### src/rtl/store_align_unit_pkg.sv
// Shared types and helpers for the store alignment path: store sizes,
// controller states and the funct3-to-byte-count mapping.
package store_align_unit_pkg;

    typedef enum logic [2:0] {
        SB = 3'b000,
        SH = 3'b001,
        SW = 3'b010,
        SD = 3'b011
    } store_size_e;

    typedef enum logic [1:0] {
        IDLE  = 2'd0,
        BEAT0 = 2'd1,
        BEAT1 = 2'd2,
        FLAG  = 2'd3
    } store_state_e;

    typedef struct packed {
        logic [7:0] b3;
        logic [7:0] b2;
        logic [7:0] b1;
        logic [7:0] b0;
    } word_st;

    // Zero means "no legal size"; callers also reject sizes wider than the bus.
    function automatic int bytes_of(input logic [2:0] funct3);
        case (funct3)
            SB:      return 1;
            SH:      return 2;
            SW:      return 4;
            SD:      return 8;
            default: return 0;
        endcase
    endfunction

endpackage

### src/rtl/store_align_unit_if.sv
// Request and data-bus signals of the store alignment unit, bundled with
// a unit-side (slave) and environment-side (master) view.
interface store_align_unit_if #(
    parameter int XLEN = 32
);
    localparam int NB = XLEN / 8;

    // Handshake: a request or bus beat transfers on a rising clock edge where
    // valid and ready are both high; once raised, valid and its payload hold
    // steady until that edge.
    logic            req_valid_i;
    logic            req_ready_o;
    logic [XLEN-1:0] addr_i;
    logic [XLEN-1:0] write_data_i;
    logic [2:0]      funct3_i;
    logic            bus_valid_o;
    logic            bus_ready_i;
    logic [XLEN-1:0] bus_addr_o;
    logic [XLEN-1:0] bus_wdata_o;
    logic [NB-1:0]   bus_be_o;
    logic            done_o;
    logic            misaligned_o;
    logic            illegal_o;

    modport slave (
        input  req_valid_i, addr_i, write_data_i, funct3_i, bus_ready_i,
        output req_ready_o, bus_valid_o, bus_addr_o, bus_wdata_o, bus_be_o,
        output done_o, misaligned_o, illegal_o
    );

    modport master (
        output req_valid_i, addr_i, write_data_i, funct3_i, bus_ready_i,
        input  req_ready_o, bus_valid_o, bus_addr_o, bus_wdata_o, bus_be_o,
        input  done_o, misaligned_o, illegal_o
    );

endinterface

### src/rtl/store_align_unit_lane_shift.sv
// Combinational sizing and lane placement of one store across a two-word
// window; the upper word is only populated when the store crosses a boundary.
module store_lane_shift
    import store_align_unit_pkg::*;
#(
    parameter int XLEN = 32
) (
    input  logic [XLEN-1:0]            data,
    input  logic [2:0]                 funct3,
    input  logic [$clog2(XLEN/8)-1:0]  off,
    output logic [2*XLEN-1:0]          wide_data,
    output logic [2*(XLEN/8)-1:0]      wide_be,
    output logic                       crossing,
    output logic                       illegal
);
    localparam int NB = XLEN / 8;

    int              nbytes;
    logic [NB-1:0]   lane_en;
    logic [XLEN-1:0] mask;

    assign nbytes  = bytes_of(funct3);
    assign illegal = (nbytes == 0) || (nbytes > NB);

    // Shifting all-ones left by the size leaves zeros in the active low lanes;
    // a full-width shift yields zero, so the inverse is all-ones as needed.
    assign lane_en = illegal ? '0 : ~({NB{1'b1}} << nbytes);
    assign mask    = illegal ? '0 : ~({XLEN{1'b1}} << (8 * nbytes));

    assign wide_data = {{XLEN{1'b0}}, data & mask} << {off, 3'b000};
    assign wide_be   = {{NB{1'b0}}, lane_en} << off;
    assign crossing  = |wide_be[2*NB-1:NB];

endmodule

### src/rtl/store_align_unit.sv
// Store-path controller: accepts a store, issues one or two lane-placed bus
// beats, or flags the store as misaligned/illegal for a single cycle.
module store_align_unit
    import store_align_unit_pkg::*;
#(
    parameter int XLEN               = 32,
    parameter bit SUPPORT_MISALIGNED = 1'b1
) (
    input  logic           clk_i,
    input  logic           rst_i,
    store_align_unit_if.slave sif,
    output store_state_e   state_o
);
    localparam int NB   = XLEN / 8;
    localparam int OFFW = $clog2(NB);

    store_state_e      state_q, state_d;
    logic [XLEN-1:0]   addr_q;
    logic [2*XLEN-1:0] wide_data_q, wide_data_d;
    logic [2*NB-1:0]   wide_be_q, wide_be_d;
    logic              crossing_q, crossing_d;
    logic              illegal_q, illegal_d;
    logic [XLEN-1:0]   aligned_addr;
    logic              accept;

    store_lane_shift #(.XLEN(XLEN)) u_lane_shift (
        .data      (sif.write_data_i),
        .funct3    (sif.funct3_i),
        .off       (sif.addr_i[OFFW-1:0]),
        .wide_data (wide_data_d),
        .wide_be   (wide_be_d),
        .crossing  (crossing_d),
        .illegal   (illegal_d)
    );

    assign accept       = (state_q == IDLE) && sif.req_valid_i;
    assign aligned_addr = {addr_q[XLEN-1:OFFW], {OFFW{1'b0}}};
    assign state_o      = state_q;

    // The request is kept in lane-placed form so both beats come straight
    // from registers with no dependence on the live request inputs.
    always_ff @(posedge clk_i) begin
        if (rst_i) begin
            state_q     <= IDLE;
            addr_q      <= '0;
            wide_data_q <= '0;
            wide_be_q   <= '0;
            crossing_q  <= 1'b0;
            illegal_q   <= 1'b0;
        end else begin
            state_q <= state_d;
            if (accept) begin
                addr_q      <= sif.addr_i;
                wide_data_q <= wide_data_d;
                wide_be_q   <= wide_be_d;
                crossing_q  <= crossing_d;
                illegal_q   <= illegal_d;
            end
        end
    end

    always_comb begin
        state_d          = state_q;
        sif.req_ready_o  = 1'b0;
        sif.bus_valid_o  = 1'b0;
        sif.bus_addr_o   = '0;
        sif.bus_wdata_o  = '0;
        sif.bus_be_o     = '0;
        sif.done_o       = 1'b0;
        sif.misaligned_o = 1'b0;
        sif.illegal_o    = 1'b0;
        case (state_q)
            IDLE: begin
                sif.req_ready_o = 1'b1;
                if (sif.req_valid_i) begin
                    if (illegal_d || (crossing_d && !SUPPORT_MISALIGNED)) state_d = FLAG;
                    else                                                  state_d = BEAT0;
                end
            end
            BEAT0: begin
                sif.bus_valid_o = 1'b1;
                sif.bus_addr_o  = aligned_addr;
                sif.bus_wdata_o = wide_data_q[XLEN-1:0];
                sif.bus_be_o    = wide_be_q[NB-1:0];
                if (sif.bus_ready_i) begin
                    if (crossing_q) begin
                        state_d = BEAT1;
                    end else begin
                        sif.done_o = !rst_i;
                        state_d    = IDLE;
                    end
                end
            end
            BEAT1: begin
                sif.bus_valid_o = 1'b1;
                sif.bus_addr_o  = aligned_addr + XLEN'(NB);
                sif.bus_wdata_o = wide_data_q[2*XLEN-1:XLEN];
                sif.bus_be_o    = wide_be_q[2*NB-1:NB];
                if (sif.bus_ready_i) begin
                    sif.done_o = !rst_i;
                    state_d    = IDLE;
                end
            end
            FLAG: begin
                sif.illegal_o    = illegal_q;
                sif.misaligned_o = !illegal_q;
                state_d          = IDLE;
            end
            default: state_d = IDLE;
        endcase
    end

endmodule

### src/flat_wrapper.sv
// flat-port wrapper written by rule: the top's interface ports become plain ports
module store_align_unit_flat import store_align_unit_pkg::*;
#(
    parameter int XLEN               = 32,
    parameter bit SUPPORT_MISALIGNED = 1'b1
)
  (clk_i, rst_i, state_o, sif_req_valid_i, sif_addr_i, sif_write_data_i, sif_funct3_i, sif_bus_ready_i, sif_req_ready_o, sif_bus_valid_o, sif_bus_addr_o, sif_bus_wdata_o, sif_bus_be_o, sif_done_o, sif_misaligned_o, sif_illegal_o);
  store_align_unit_if #(.XLEN(XLEN)) sif_i ();
  input  logic clk_i;
  input  logic rst_i;
  output store_state_e state_o;
  input wire logic [$bits(sif_i.req_valid_i)-1:0] sif_req_valid_i;
  input wire logic [$bits(sif_i.addr_i)-1:0] sif_addr_i;
  input wire logic [$bits(sif_i.write_data_i)-1:0] sif_write_data_i;
  input wire logic [$bits(sif_i.funct3_i)-1:0] sif_funct3_i;
  input wire logic [$bits(sif_i.bus_ready_i)-1:0] sif_bus_ready_i;
  output wire logic [$bits(sif_i.req_ready_o)-1:0] sif_req_ready_o;
  output wire logic [$bits(sif_i.bus_valid_o)-1:0] sif_bus_valid_o;
  output wire logic [$bits(sif_i.bus_addr_o)-1:0] sif_bus_addr_o;
  output wire logic [$bits(sif_i.bus_wdata_o)-1:0] sif_bus_wdata_o;
  output wire logic [$bits(sif_i.bus_be_o)-1:0] sif_bus_be_o;
  output wire logic [$bits(sif_i.done_o)-1:0] sif_done_o;
  output wire logic [$bits(sif_i.misaligned_o)-1:0] sif_misaligned_o;
  output wire logic [$bits(sif_i.illegal_o)-1:0] sif_illegal_o;
  assign sif_i.req_valid_i = sif_req_valid_i;
  assign sif_i.addr_i = sif_addr_i;
  assign sif_i.write_data_i = sif_write_data_i;
  assign sif_i.funct3_i = sif_funct3_i;
  assign sif_i.bus_ready_i = sif_bus_ready_i;
  assign sif_req_ready_o = sif_i.req_ready_o;
  assign sif_bus_valid_o = sif_i.bus_valid_o;
  assign sif_bus_addr_o = sif_i.bus_addr_o;
  assign sif_bus_wdata_o = sif_i.bus_wdata_o;
  assign sif_bus_be_o = sif_i.bus_be_o;
  assign sif_done_o = sif_i.done_o;
  assign sif_misaligned_o = sif_i.misaligned_o;
  assign sif_illegal_o = sif_i.illegal_o;
  store_align_unit #(.XLEN(XLEN), .SUPPORT_MISALIGNED(SUPPORT_MISALIGNED)) u_core (.clk_i(clk_i), .rst_i(rst_i), .sif(sif_i), .state_o(state_o));
endmodule
### config.mk
export PLATFORM = asap7
export DESIGN_NAME = store_align_unit_flat
export DESIGN_NICKNAME = d
export VERILOG_FILES = /design/src/rtl/store_align_unit_pkg.sv /design/src/rtl/store_align_unit_if.sv /design/src/rtl/store_align_unit_lane_shift.sv /design/src/rtl/store_align_unit.sv /design/src/flat_wrapper.sv
export SDC_FILE = /design/constraint.sdc
export NUM_CORES = 1
export LEC_CHECK = 0
export ABC_AREA = 1
export CORE_MARGIN = 1.5
export CORE_UTILIZATION = 55
export CORNER = TC
export CTS_CLUSTER_DIAMETER = 8
export DETAILED_ROUTE_END_ITERATION = 6
export DONT_BUFFER_PORTS = 1
export PLACE_DENSITY = 0.72
export SLEW_MARGIN = 5
export SYNTH_ARGS = -nofsm -noshare
export SYNTH_HDL_FRONTEND = slang
export SYNTH_HIERARCHICAL = 1
export SYNTH_MINIMUM_KEEP_SIZE = 0
export SYNTH_SLANG_ARGS = --single-unit
### constraint.sdc
# times in ps, capacitances in fF
create_clock -name clk_i -period 400 [get_ports clk_i]
set_clock_uncertainty 5 [all_clocks]
set_input_delay 20 -clock clk_i [delete_from_list [all_inputs] [get_ports clk_i]]
set_output_delay 20 -clock clk_i [all_outputs]
set_load 2 [all_outputs]
### Yosys cells after proc, flatten, opt, wreduce, memory -nomap -nowiden

Cells that the tools add are included.

* flip-flop bits (word level): 108
* bits in latches: 0
* RAM bits: 0
* memory bits (read-only): 0
* logic and storage cells: 54
* memories kept: 0

* $add $sub $neg: 1
* multipliers: 0
* divide/modulo/power cells: 0
* $lt $le $gt $ge: 1
* eq/ne operators: 9
* shift-type cells: 4
* multiplexer cells: 20
* bitwise operators: 3
* reduce and logical (&&, ||, !) cells: 10

Operators with widths (number)
* 32-bit one-hot mux with 2 select lines: 2
* 32-bit by 5-bit << shifter with 64-bit output: 1
* 32-bit by 3-bit adder with 32-bit output, second input constant: 1
* 32-bit AND: 1
* 32-bit by 4-bit > comparator with 1-bit output, second input constant: 1
* 32-bit zero test: 1
* 32-bit two-way mux: 1
* 32-bit inverter: 1
* 32-bit by 32-bit << shifter with 32-bit output, first input constant: 1
* 4-bit by 32-bit << shifter with 4-bit output, first input constant: 1
* 4-bit one-hot mux with 4 select lines: 1
* 2-bit two-way mux: 5
* 2-bit one-hot mux with 4 select lines: 1
* 4-bit one-hot mux with 2 select lines: 1
* 4-bit by 2-bit << shifter with 8-bit output: 1
* 1-bit two-way mux: 7
* 3-bit by 2-bit equality test with 1-bit output, second input constant: 2
* 2-bit inequality test, second input constant: 3
* 2-bit equality test, second input constant: 2
* 4-bit two-way mux: 1
* 4-bit inverter: 1
* 4-bit OR reduction: 1
* 3-bit by 1-bit equality test with 1-bit output, second input constant: 1
* 3-bit zero test: 1
* other kinds (8): 9

### Longest topological paths before layout

Gate-level depths: netlist of the first run.

* depth in word-level cells: 7
* mapped depth: 9

### Cells and area by module

Netlist of the first run, hierarchy kept.

Modules (own cells, without submodules)
* store_align_unit: times used 1, cells each 706, area an instance 86.824 um^2
* store_lane_shift: times used 1, cells each 240, area an instance 24.392 um^2

### Worst setup path before layout of the first run

OpenSTA, ideal clock, no wires.

* path kind: reg-to-output
* start point: reg u_core.addr_q[2]
* end point: out sif_bus_addr_o[19]
* arrival: 230.1 ps
* required time: 375.0 ps
* setup slack: 144.9 ps
* cell stages (with the launch flop): 8
* buffers on the path: 0
* cells stage by stage: DFFHQNx1 -> NOR2x2 -> NAND2x2 -> NOR2x2 -> NAND2x1 -> OR2x2 -> AND2x2 -> AND2x4

* cells in the longest elaborated chain, start to end: 2

Ends and longest elaborated chain
* start, declared: RTL line store_align_unit.sv:18 `logic [XLEN-1:0] addr_q;`
* start signal, assigned: RTL line store_align_unit.sv:53 `addr_q <= sif.addr_i;`
* 32-bit by 3-bit adder with 32-bit output: RTL line store_align_unit.sv:96 `sif.bus_addr_o = aligned_addr + XLEN'(NB);`
* 32-bit one-hot mux with 2 select lines: RTL line store_align_unit.sv:72 `case (state_q)`
* end, declared: RTL line flat_wrapper.sv:19 `output wire logic [$bits(sif_i.bus_addr_o)-1:0] sif_bus_addr_o;`

No other way between the ends.

### Final worst setup path of the first run

* start point: reg u_core.state_q[0] (netlist: u_core/state_o[0])
* end point: out sif_bus_addr_o[13]

* cells in the longest elaborated chain, start to end: 2

Ends and longest elaborated chain
* start, declared: RTL line store_align_unit.sv:17 `store_state_e state_q, state_d;`
* start signal, assigned: RTL line store_align_unit.sv:51 `state_q <= state_d;`
* 2-bit equality test / 2-bit by 1-bit equality test with 1-bit output (equally long branches): RTL line store_align_unit.sv:72
* 32-bit one-hot mux with 2 select lines (*): RTL line store_align_unit.sv:72

Every way passes the cells marked *; elsewhere a longest branch is shown, timed or not.

==> results of run 1 <==
registers in the layout, summed over array words and instances (netlist names):
| register | count |
|---|---|
| u_core/addr_q | 30 |
| u_core/crossing_q | 1 |
| u_core/illegal_q | 1 |
| u_core/state_o | 2 |
| u_core/wide_be_q | 8 |
| u_core/wide_data_q | 64 |
Yosys cell counts (all sizes together) (4+ instances only):
library cell / instances / area share
AO21: 4 / 0.0031
OAI21: 50 / 0.052
OA21: 216 / 0.20
AOI21: 21 / 0.022
NOR3: 30 / 0.043
NAND3: 28 / 0.040
BUF: 75 / 0.062
AO22: 37 / 0.044
NAND2: 88 / 0.073
AND3: 15 / 0.013
AND2: 34 / 0.028
DFFHQN: 106 / 0.28
NOR2: 77 / 0.065
INV: 143 / 0.058
OR3: 11 / 0.0087
worst max-delay path by stage:
stage	endpoint	slack [ps]	cells past startpoint
2_1_floorplan	sif_bus_addr_o[19]	145	7
3_3_place_gp	sif_bus_addr_o[4]	93	5
3_5_place_dp	sif_bus_addr_o[4]	90	5
4_1_cts	sif_bus_addr_o[4]	7	5
5_1_grt	sif_bus_addr_o[13]	26	7
6_report	sif_bus_addr_o[13]	41	7
cells by family after synthesis:
logic type | after synthesis | synth area share
and+or+nand+nor | 286 | 0.273
buffers and inverters | 218 | 0.120
xor gates and xnor gates | 3 | 0.00433
AOI/OAI and AO/OA | 331 | 0.323
DFF | 106 | 0.278
other | 2 | 0.000787
routing by layer:
| layer | vias to the layer above | track usage |
|---|---|---|
| M7 | - | 0 |
| M5 | 0 | 0.0259 |
| M3 | 443 | 0.227 |
| M2 | 4617 | 0.218 |
| M6 | 0 | 0 |
| M4 | 90 | 0.0388 |
| M1 | 3376 | - |
cell type report:
cell class / count / area share
clock buffers: 12 / 0.0148
clock inverters: 4 / 0.00475
inverters: 143 / 0.0517
multi-input cells: 620 / 0.530
flip-flops and latches: 106 / 0.245
well taps: 104 / 0.0241
tie cells: 11 / 0.00382
repair buffers: 208 / 0.125
power by group through the flow:
stage | Sequential [µW] | Combinational (µW) | Clock [µW]
CTS | 397 | 312 | 218
detailed placement | 411 | 267 | 0
finish | 397 | 314 | 217
global placement | 411 | 265 | 0
floorplan | 407 | 267 | 0
global route | 399 | 330 | 227
stage by stage:
step | total power, µW | cell area [µm²] | util | setup slack (ps)
2_1_floorplan | 674 | 112 | - | 145
3_3_place_gp | 677 | 110 | 0.549 | 92.5
3_5_place_dp | 678 | 110 | 0.549 | 89.7
4_1_cts | 927 | 126 | 0.630 | 7.02
5_1_grt | 956 | 126 | 0.632 | 25.8
6_report | 928 | 126 | 0.632 | 40.9
worst reg2reg max path, delay by kind of cell, from the launching register on:
kind                   cells  stage delay [ps]
flip-flops                 1               84
AND/OR/NAND/NOR            3              124
AO/OA/AOI/OAI              1               23
buffers and inverters      2               65
timing repair:
item,in CTS,in global routing
endpoints found under the hold margin,95,2
endpoints found under the setup margin,0,3
setup buffers,0,2
hold buffers,187,2
==> impl_metrics.env, run 1 <==
export IMPL_maxSlewHeadroom=0.332
export IMPL_register_area_um2=30.9
export IMPL_powerDensity_nw_per_um2=7370
export IMPL_nets=1170
export IMPL_drtIter0Drc=152
export IMPL_critPathMaxStageDelay_ps=84
export IMPL_power_frac_seq=0.428
export IMPL_initial_utilization=0.558
export IMPL_hold_path_depth=5
export IMPL_wirelength_um=2600
export IMPL_drive_gt1_frac=0.456
export IMPL_crit_path_start_kind="flop"
export IMPL_clkTransAtPathRegs_ps=34
export IMPL_ir_drop_uv=2950
export IMPL_die_w_um=17.2
export IMPL_maxSlewViolCount=0
export IMPL_overflow=0
export IMPL_postSynthCellCount=946
export IMPL_top_layer="M5"
export IMPL_avgRoutedWirePerCell_um=2.16
export IMPL_io_pins=146
export IMPL_min_from="sif_write_data_i[2]"
export IMPL_numCtsBuffers=9
export IMPL_crit_arrival_ps=334
export IMPL_path_max_fanout=7
export IMPL_p_leak_uw=0.110
export IMPL_rsz0062_at_grt="no"
export IMPL_drtAntennaViolNets=0
export IMPL_cts_max_path_buffers=2
export IMPL_required_ps=375
export IMPL_max_cap_violations=0
export IMPL_wl_m2_um=927
export IMPL_final_common_cell="OA21x2"
export IMPL_clockPowerShare=0.234
export IMPL_syn_to_final_growth_pct=13.3
export IMPL_yosys_most_used_dff="DFFHQNx1"
export IMPL_critical_path_top_delay_family="simple AND/OR/NAND/NOR gates"
export IMPL_finalHoldViolCount=0
export IMPL_hpwlAfterDp_um=1800
export IMPL_cts_sinks=106
export IMPL_grt_pass1_vias=8057
export IMPL_core_um2=199
export IMPL_netlist_area_um2=111
export IMPL_die_area_um2=297
export IMPL_finalWorstPathRequiredPeriod_ps=359
export IMPL_ys_seq_area_frac=0.278
export IMPL_cp_startpoint="u_core/state_o[0]$_SDFFE_PP0P_"
export IMPL_rows=52
export IMPL_pwr_share_comb=0.338
export IMPL_reg2reg_depth=6
export IMPL_place_gp_congestion=0.640
export IMPL_yosysWarnings=34
export IMPL_max_freq_mhz=2780
export IMPL_track_usage=0.106
export IMPL_hold_path_end="u_core/wide_data_q[18]$_SDFFE_PP0P_"
export IMPL_synth_cell_types=37
export IMPL_crit_buf_inv=1
export IMPL_multi_input_area_um2=66.8
export IMPL_end_kind="output port"
export IMPL_diodes=0
export IMPL_cts_tree="built"
export IMPL_cts_resized_gates=0
export IMPL_die_h_um=17.2
export IMPL_cts_max_level=3
export IMPL_vias=8526
export IMPL_netSwitchingPower_uw=313
export IMPL_dr_pass1_iters=4
export IMPL_cts_root_buf="BUFx4"
export IMPL_async_flop_share=0
export IMPL_hold_class="in -> reg"
export IMPL_worstPathCellList="BUFx3 > NAND2x2 > NOR2x2 > NAND2x2 > NOR2x1 > AOI21x1 > OA21x2"
export IMPL_status="finished, final reports clean"
export IMPL_setup_tns_ps=0
export IMPL_crit_top_cell="NAND2x2"
export IMPL_timing_rr_end="u_core/state_o[0]$_SDFFE_PP0P_"
export IMPL_grt_pass1_wl_um=4080
export IMPL_n_fill_cell=1077
export IMPL_crit_type="reg -> out"
export IMPL_via_per_inst=7.06
export IMPL_rrSetupSlack_ps=92
export IMPL_drc=0
export IMPL_grt_start_max_net_pins=97
export IMPL_r2r_start="u_core/state_o[0]$_SDFFE_PP0P_"
export IMPL_fin_cells=1208
export IMPL_period_share=0.898
export IMPL_m3_length_um=1330
export IMPL_portBuffers=0
export IMPL_p_sw_frac=0.337
export IMPL_syn_avg_cell_area_um2=0.118
export IMPL_internal_power_uw=615
export IMPL_synth_seq_cells=106
export IMPL_slowest_stage="DFFHQNx1"
export IMPL_insertion_delay_ps=70
export IMPL_place_inst=1001
export IMPL_final_cell_mix="OA21x2 (216), BUFx2 (190), INVx1 (136)"
export IMPL_holdWs_ps=3.52
export IMPL_worst_pin_slew_ps=214
export IMPL_setup_violations=0
export IMPL_wl_m4_um=254
Note: power is estimated with default switching activity, not from simulation.
==> inputs of run 2 (changes only) <==
- clock period: 400 -> 370 ps (I/O delays scaled with it)
==> impl_metrics.env, run 2 (synthesis gave the netlist of run 1 again) <==
export IMPL_status="finished, final reports clean"
export IMPL_hpwlAfterDp_um=1820
export IMPL_cts_root_buf="BUFx4"
export IMPL_crit_arrival_ps=329
export IMPL_avgRoutedWirePerCell_um=2.20
export IMPL_drtAntennaViolNets=0
export IMPL_setup_violations=0
export IMPL_io_pins=146
export IMPL_period_share=0.954
export IMPL_finalHoldViolCount=0
export IMPL_syn_to_final_growth_pct=12.9
export IMPL_cts_max_level=3
export IMPL_maxSlewHeadroom=0.335
export IMPL_path_max_fanout=5
export IMPL_nets=1164
export IMPL_maxSlewViolCount=0
export IMPL_wl_m2_um=923
export IMPL_rsz0062_at_grt="no"
export IMPL_grt_pass1_vias=8037
export IMPL_m3_length_um=1340
export IMPL_wl_m4_um=279
export IMPL_core_um2=199
export IMPL_cts_max_path_buffers=2
export IMPL_hold_class="in -> reg"
export IMPL_drtIter0Drc=148
export IMPL_worst_pin_slew_ps=213
export IMPL_top_register="u_core/wide_data_q"
export IMPL_p_leak_uw=0.109
export IMPL_setup_tns_ps=0
export IMPL_finalWorstPathRequiredPeriod_ps=353
export IMPL_numCtsBuffers=9
export IMPL_rrSetupSlack_ps=69
export IMPL_ir_drop_uv=3330
export IMPL_place_gp_congestion=0.642
export IMPL_portBuffers=0
export IMPL_vias=8507
export IMPL_die_h_um=17.2
export IMPL_powerDensity_nw_per_um2=7960
export IMPL_die_w_um=17.2
export IMPL_final_area_um2=126
export IMPL_cts_sinks=106
export IMPL_max_cap_violations=0
export IMPL_drive_gt1_frac=0.454
export IMPL_dr_pass1_iters=4
export IMPL_final_cell_mix="OA21x2 (216), BUFx2 (188), INVx1 (136)"
export IMPL_diodes=0
export IMPL_rows=52
export IMPL_reg_top3="u_core/wide_data_q (64), u_core/addr_q (30), u_core/wide_be_q (8)"
export IMPL_track_usage=0.108
export IMPL_drc=0
export IMPL_grt_pass1_wl_um=4140
export IMPL_insertion_delay_ps=67
export IMPL_required_ps=347
export IMPL_grt_start_max_net_pins=97
export IMPL_placed_cell_area_um2=109
export IMPL_cts_tree="built"
export IMPL_via_per_inst=7.09
export IMPL_wirelength_um=2640
export IMPL_final_common_cell="OA21x2"
export IMPL_crit_path_start_kind="flop"
export IMPL_power_total_uw=1000
export IMPL_largest_reg_flops=64
export IMPL_initial_utilization=0.558
export IMPL_die_area_um2=297
export IMPL_max_freq_mhz=2830
export IMPL_crit_type="reg -> out"
export IMPL_clkTransAtPathRegs_ps=32
export IMPL_end_kind="output port"
export IMPL_overflow=0
[run 2: where the power goes]
group,switching (µW),internal [µW],total [µW],leakage [µW]
Combinational,182,156,339,0.0822
Clock,116,114,230,0.00302
Sequential,29.7,402,431,0.0241
[run 2: what timing repair did]
action,CTS,global route
endpoints found under the hold margin,95,3
pin swaps,1,0
hold buffers,184,3
resized for setup,1,2
setup endpoints to repair,15,3
setup buffers,1,0
[run 2: layout make-up]
type	count	area [µm²]
Tie cell	11	0.481
Multi-Input combinational cell	620	66.8
Inverter	143	6.52
Clock buffer	13	2.07
Fill cell	1103	73.8
Clock inverter	1	0.321
Timing Repair Buffer	202	15.4
Sequential cell	106	31.0
Tap cell	104	3.03
[run 2: routing by layer]
layer | up-vias | GRT usage
M7 | - | 0
M6 | 0 | 0
M5 | 2 | 0.0296
M4 | 97 | 0.0417
M3 | 468 | 0.228
M2 | 4578 | 0.225
M1 | 3362 | -
[run 2: per-stage QoR]
step                instances  hold WS [ps]  setup WS (ps)  utilization
floorplan                 955          24.3            116            -
global placement          998          24.4           62.4        0.549
detailed placement        998          24.4           59.6        0.549
CTS                      1197        0.0497           12.3        0.629
global route             1200         0.106           2.27        0.630
finish                   1200          4.91           17.2        0.630
[run 2: critical path, cell delays in order, from the launching register on]
cell	delay, ps
DFFHQNx1	76
NOR2x2	34
NAND2x2	33
NOR2x2	26
NAND3x1	32
NOR2x1	26
OA21x2	33
[run 2: worst paths after layout]
path / to / from / depth (start not counted)
worst max-delay path: sif_bus_addr_o[18] / u_core/addr_q[2]$_SDFFE_PP0P_ / 6
worst min-delay path: u_core/wide_data_q[5]$_SDFFE_PP0P_ / sif_write_data_i[5] / 4
worst max register to register: u_core/wide_be_q[1]$_SDFFE_PP0P_ / u_core/state_o[1]$_SDFFE_PP0P_ / 5
worst min register to register: u_core/wide_be_q[0]$_SDFFE_PP0P_ / u_core/wide_be_q[0]$_SDFFE_PP0P_ / 3
==> inputs of run 3 (changes only) <==
- SYNTH_HIERARCHICAL: 1 -> not set
- SYNTH_MINIMUM_KEEP_SIZE: 0 -> not set
==> impl_metrics.env, run 3 <==
export IMPL_status="finished, final reports clean"
export IMPL_die_h_um=16.1
export IMPL_grt_pass1_wl_um=3840
export IMPL_crit_arrival_ps=332
export IMPL_maxSlewHeadroom=0.537
export IMPL_yosys_most_used_dff="DFFHQNx1"
export IMPL_wl_m4_um=259
export IMPL_cts_root_buf="BUFx4"
export IMPL_clkTransAtPathRegs_ps=33
export IMPL_grt_start_max_net_pins=64
export IMPL_rrSetupSlack_ps=30
export IMPL_synth_cell_types=33
export IMPL_top_register="u_core.wide_data_q"
export IMPL_hold_class="in -> reg"
export IMPL_core_um2=169
export IMPL_initial_utilization=0.558
export IMPL_die_area_um2=259
export IMPL_die_w_um=16.1
export IMPL_rows=48
export IMPL_avgRoutedWirePerCell_um=2.19
export IMPL_syn_to_final_growth_pct=25.7
export IMPL_wirelength_um=2540
export IMPL_finalHoldViolCount=0
export IMPL_grt_pass1_vias=7312
export IMPL_async_flop_share=0
export IMPL_place_gp_congestion=0.595
export IMPL_cts_max_path_buffers=2
export IMPL_finalWorstPathRequiredPeriod_ps=356
export IMPL_period_share=0.961
export IMPL_setup_violations=0
export IMPL_setup_tns_ps=0
export IMPL_crit_type="reg -> out"
export IMPL_max_freq_mhz=2810
export IMPL_synth_top_area_cell="DFFHQNx1"
export IMPL_synth_seq_cells=96
export IMPL_synth_top_cell_area_share=0.296
export IMPL_synthTopCellsByCount="NOR2x1 (103), DFFHQNx1 (96), NAND2x1 (84)"
export IMPL_portBuffers=0
export IMPL_yosysMostFrequentCell="NOR2x1"
export IMPL_dr_pass1_iters=4
export IMPL_syn_avg_cell_area_um2=0.119
export IMPL_power_total_uw=793
export IMPL_slowest_stage="DFFHQNx1"
export IMPL_drtIter0Drc=124
export IMPL_overflow=0
export IMPL_diodes=0
export IMPL_rsz0062_at_grt="no"
export IMPL_final_cell_mix="BUFx2 (283), NOR2x1 (101), DFFHQNx1 (95)"
export IMPL_path_max_fanout=19
export IMPL_via_per_inst=7.07
export IMPL_worstPathCellList="BUFx3 > INVx4 > NOR2x2 > BUFx3 > INVx1 > BUFx4f > OAI22x1"
export IMPL_track_usage=0.114
export IMPL_vias=8187
export IMPL_cts_sinks=96
export IMPL_register_area_um2=28.0
export IMPL_yosysWarnings=1
export IMPL_ys_seq_area_frac=0.296
export IMPL_maxSlewViolCount=0
export IMPL_worst_pin_slew_ps=148
export IMPL_drc=0
export IMPL_largest_reg_flops=56
export IMPL_holdWs_ps=1.98
export IMPL_m3_length_um=1360
export IMPL_numCtsBuffers=9
export IMPL_reg_top3="u_core.wide_data_q (56), u_core.addr_q (30), u_core.wide_be_q (6)"
export IMPL_powerDensity_nw_per_um2=6680
export IMPL_synthTopCellsByArea="DFFHQNx1 (30%), AOI21x1 (9.8%), NOR2x1 (9.5%)"
export IMPL_wl_m2_um=817
export IMPL_p_leak_uw=0.106
export IMPL_io_pins=146
export IMPL_max_cap_violations=0
export IMPL_critPathMaxStageDelay_ps=57
export IMPL_drive_gt1_frac=0.412
export IMPL_postSynthCellCount=792
export IMPL_multi_input_area_um2=58.3
export IMPL_crit_top_cell="BUFx3"
export IMPL_crit_buf_inv=5
export IMPL_cts_tree="built"
export IMPL_netlist_area_um2=94.5
export IMPL_hpwlAfterDp_um=1740
export IMPL_required_ps=347
export IMPL_final_common_cell="BUFx2"
export IMPL_insertion_delay_ps=70
export IMPL_crit_path_start_kind="flop"
export IMPL_ir_drop_uv=3100
export IMPL_n_fill_cell=875
export IMPL_critical_path_top_delay_family="buffers and inverters"
export IMPL_end_kind="output port"
export IMPL_drtAntennaViolNets=0
export IMPL_nets=1128
export IMPL_cts_max_level=3
[run 3: per-stage QoR]
stage | std cells | utilization | area [µm²] | setup slack, ps
after floorplan | 793 | - | 94.5 | 101
after global placement | 850 | 0.557 | 94.3 | 54.9
after detailed placement | 850 | 0.557 | 94.3 | 48.1
after CTS | 1043 | 0.649 | 110 | 0.899
after global routing | 1158 | 0.701 | 119 | 0.719
final | 1158 | 0.701 | 119 | 14.4
[run 3: where the power goes]
part           total, µW  internal, µW  leakage, µW  switching (µW)
Sequential           347           329       0.0214            17.9
Clock                217          95.4      0.00283             121
Combinational        229          95.7       0.0820             133
Total                793           520        0.106             272
[run 3: final timing paths]
kind / start / end / cells after the start
worst max-delay path: u_core.state_o[1]$_SDFFE_PP0P_ / sif_bus_wdata_o[3] / 7
worst min-delay path: sif_write_data_i[11] / u_core.wide_data_q[35]$_SDFFE_PP0P_ / 5
worst max register to register: u_core.state_o[0]$_SDFFE_PP0P_ / u_core.wide_data_q[46]$_SDFFE_PP0P_ / 9
worst min register to register: u_core.wide_be_q[1]$_SDFFE_PP0P_ / u_core.wide_be_q[1]$_SDFFE_PP0P_ / 3
[run 3: kinds of logic after synthesis]
logic type,Yosys count,share of synthesized area
AOI/OAI and AO/OA,274,0.331
xor gates and xnor gates,2,0.00340
DFF,96,0.296
and+or+nand+nor,280,0.280
buffers and inverters,139,0.0880
other,1,0.000463
[run 3: routing by layer]
metal	part of all wire	track usage	vias up
M1	-	-	3165
M4	0.10	0.0436	106
M6	0	0	0
M5	0.039	0.0274	0
M3	0.54	0.255	500
M7	0	0	-
M2	0.32	0.224	4416
[run 3: repair_timing]
item,in CTS,in global routing
setup buffers,2,6
pin swaps,1,1
hold buffers,175,109
setup endpoints to repair,37,31
endpoints found under the hold margin,93,52
[run 3: cell type report]
cell class,count,area share
Clock inverter,4,0.00749
Multi-Input combinational cell,556,0.492
Tap cell,96,0.0236
Sequential cell,96,0.236
Clock buffer,12,0.0141
Inverter,86,0.0330
Tie cell,2,0.000737
Timing Repair Buffer,306,0.193
[run 3: worst register-to-register path: cells and delay by family, from the launching register on]
kind                   cells  stage delay, ps
buffers and inverters      5             147
DFF                        1              71
and+or+nand+nor            2              60
AOI/OAI and AO/OA          2              45
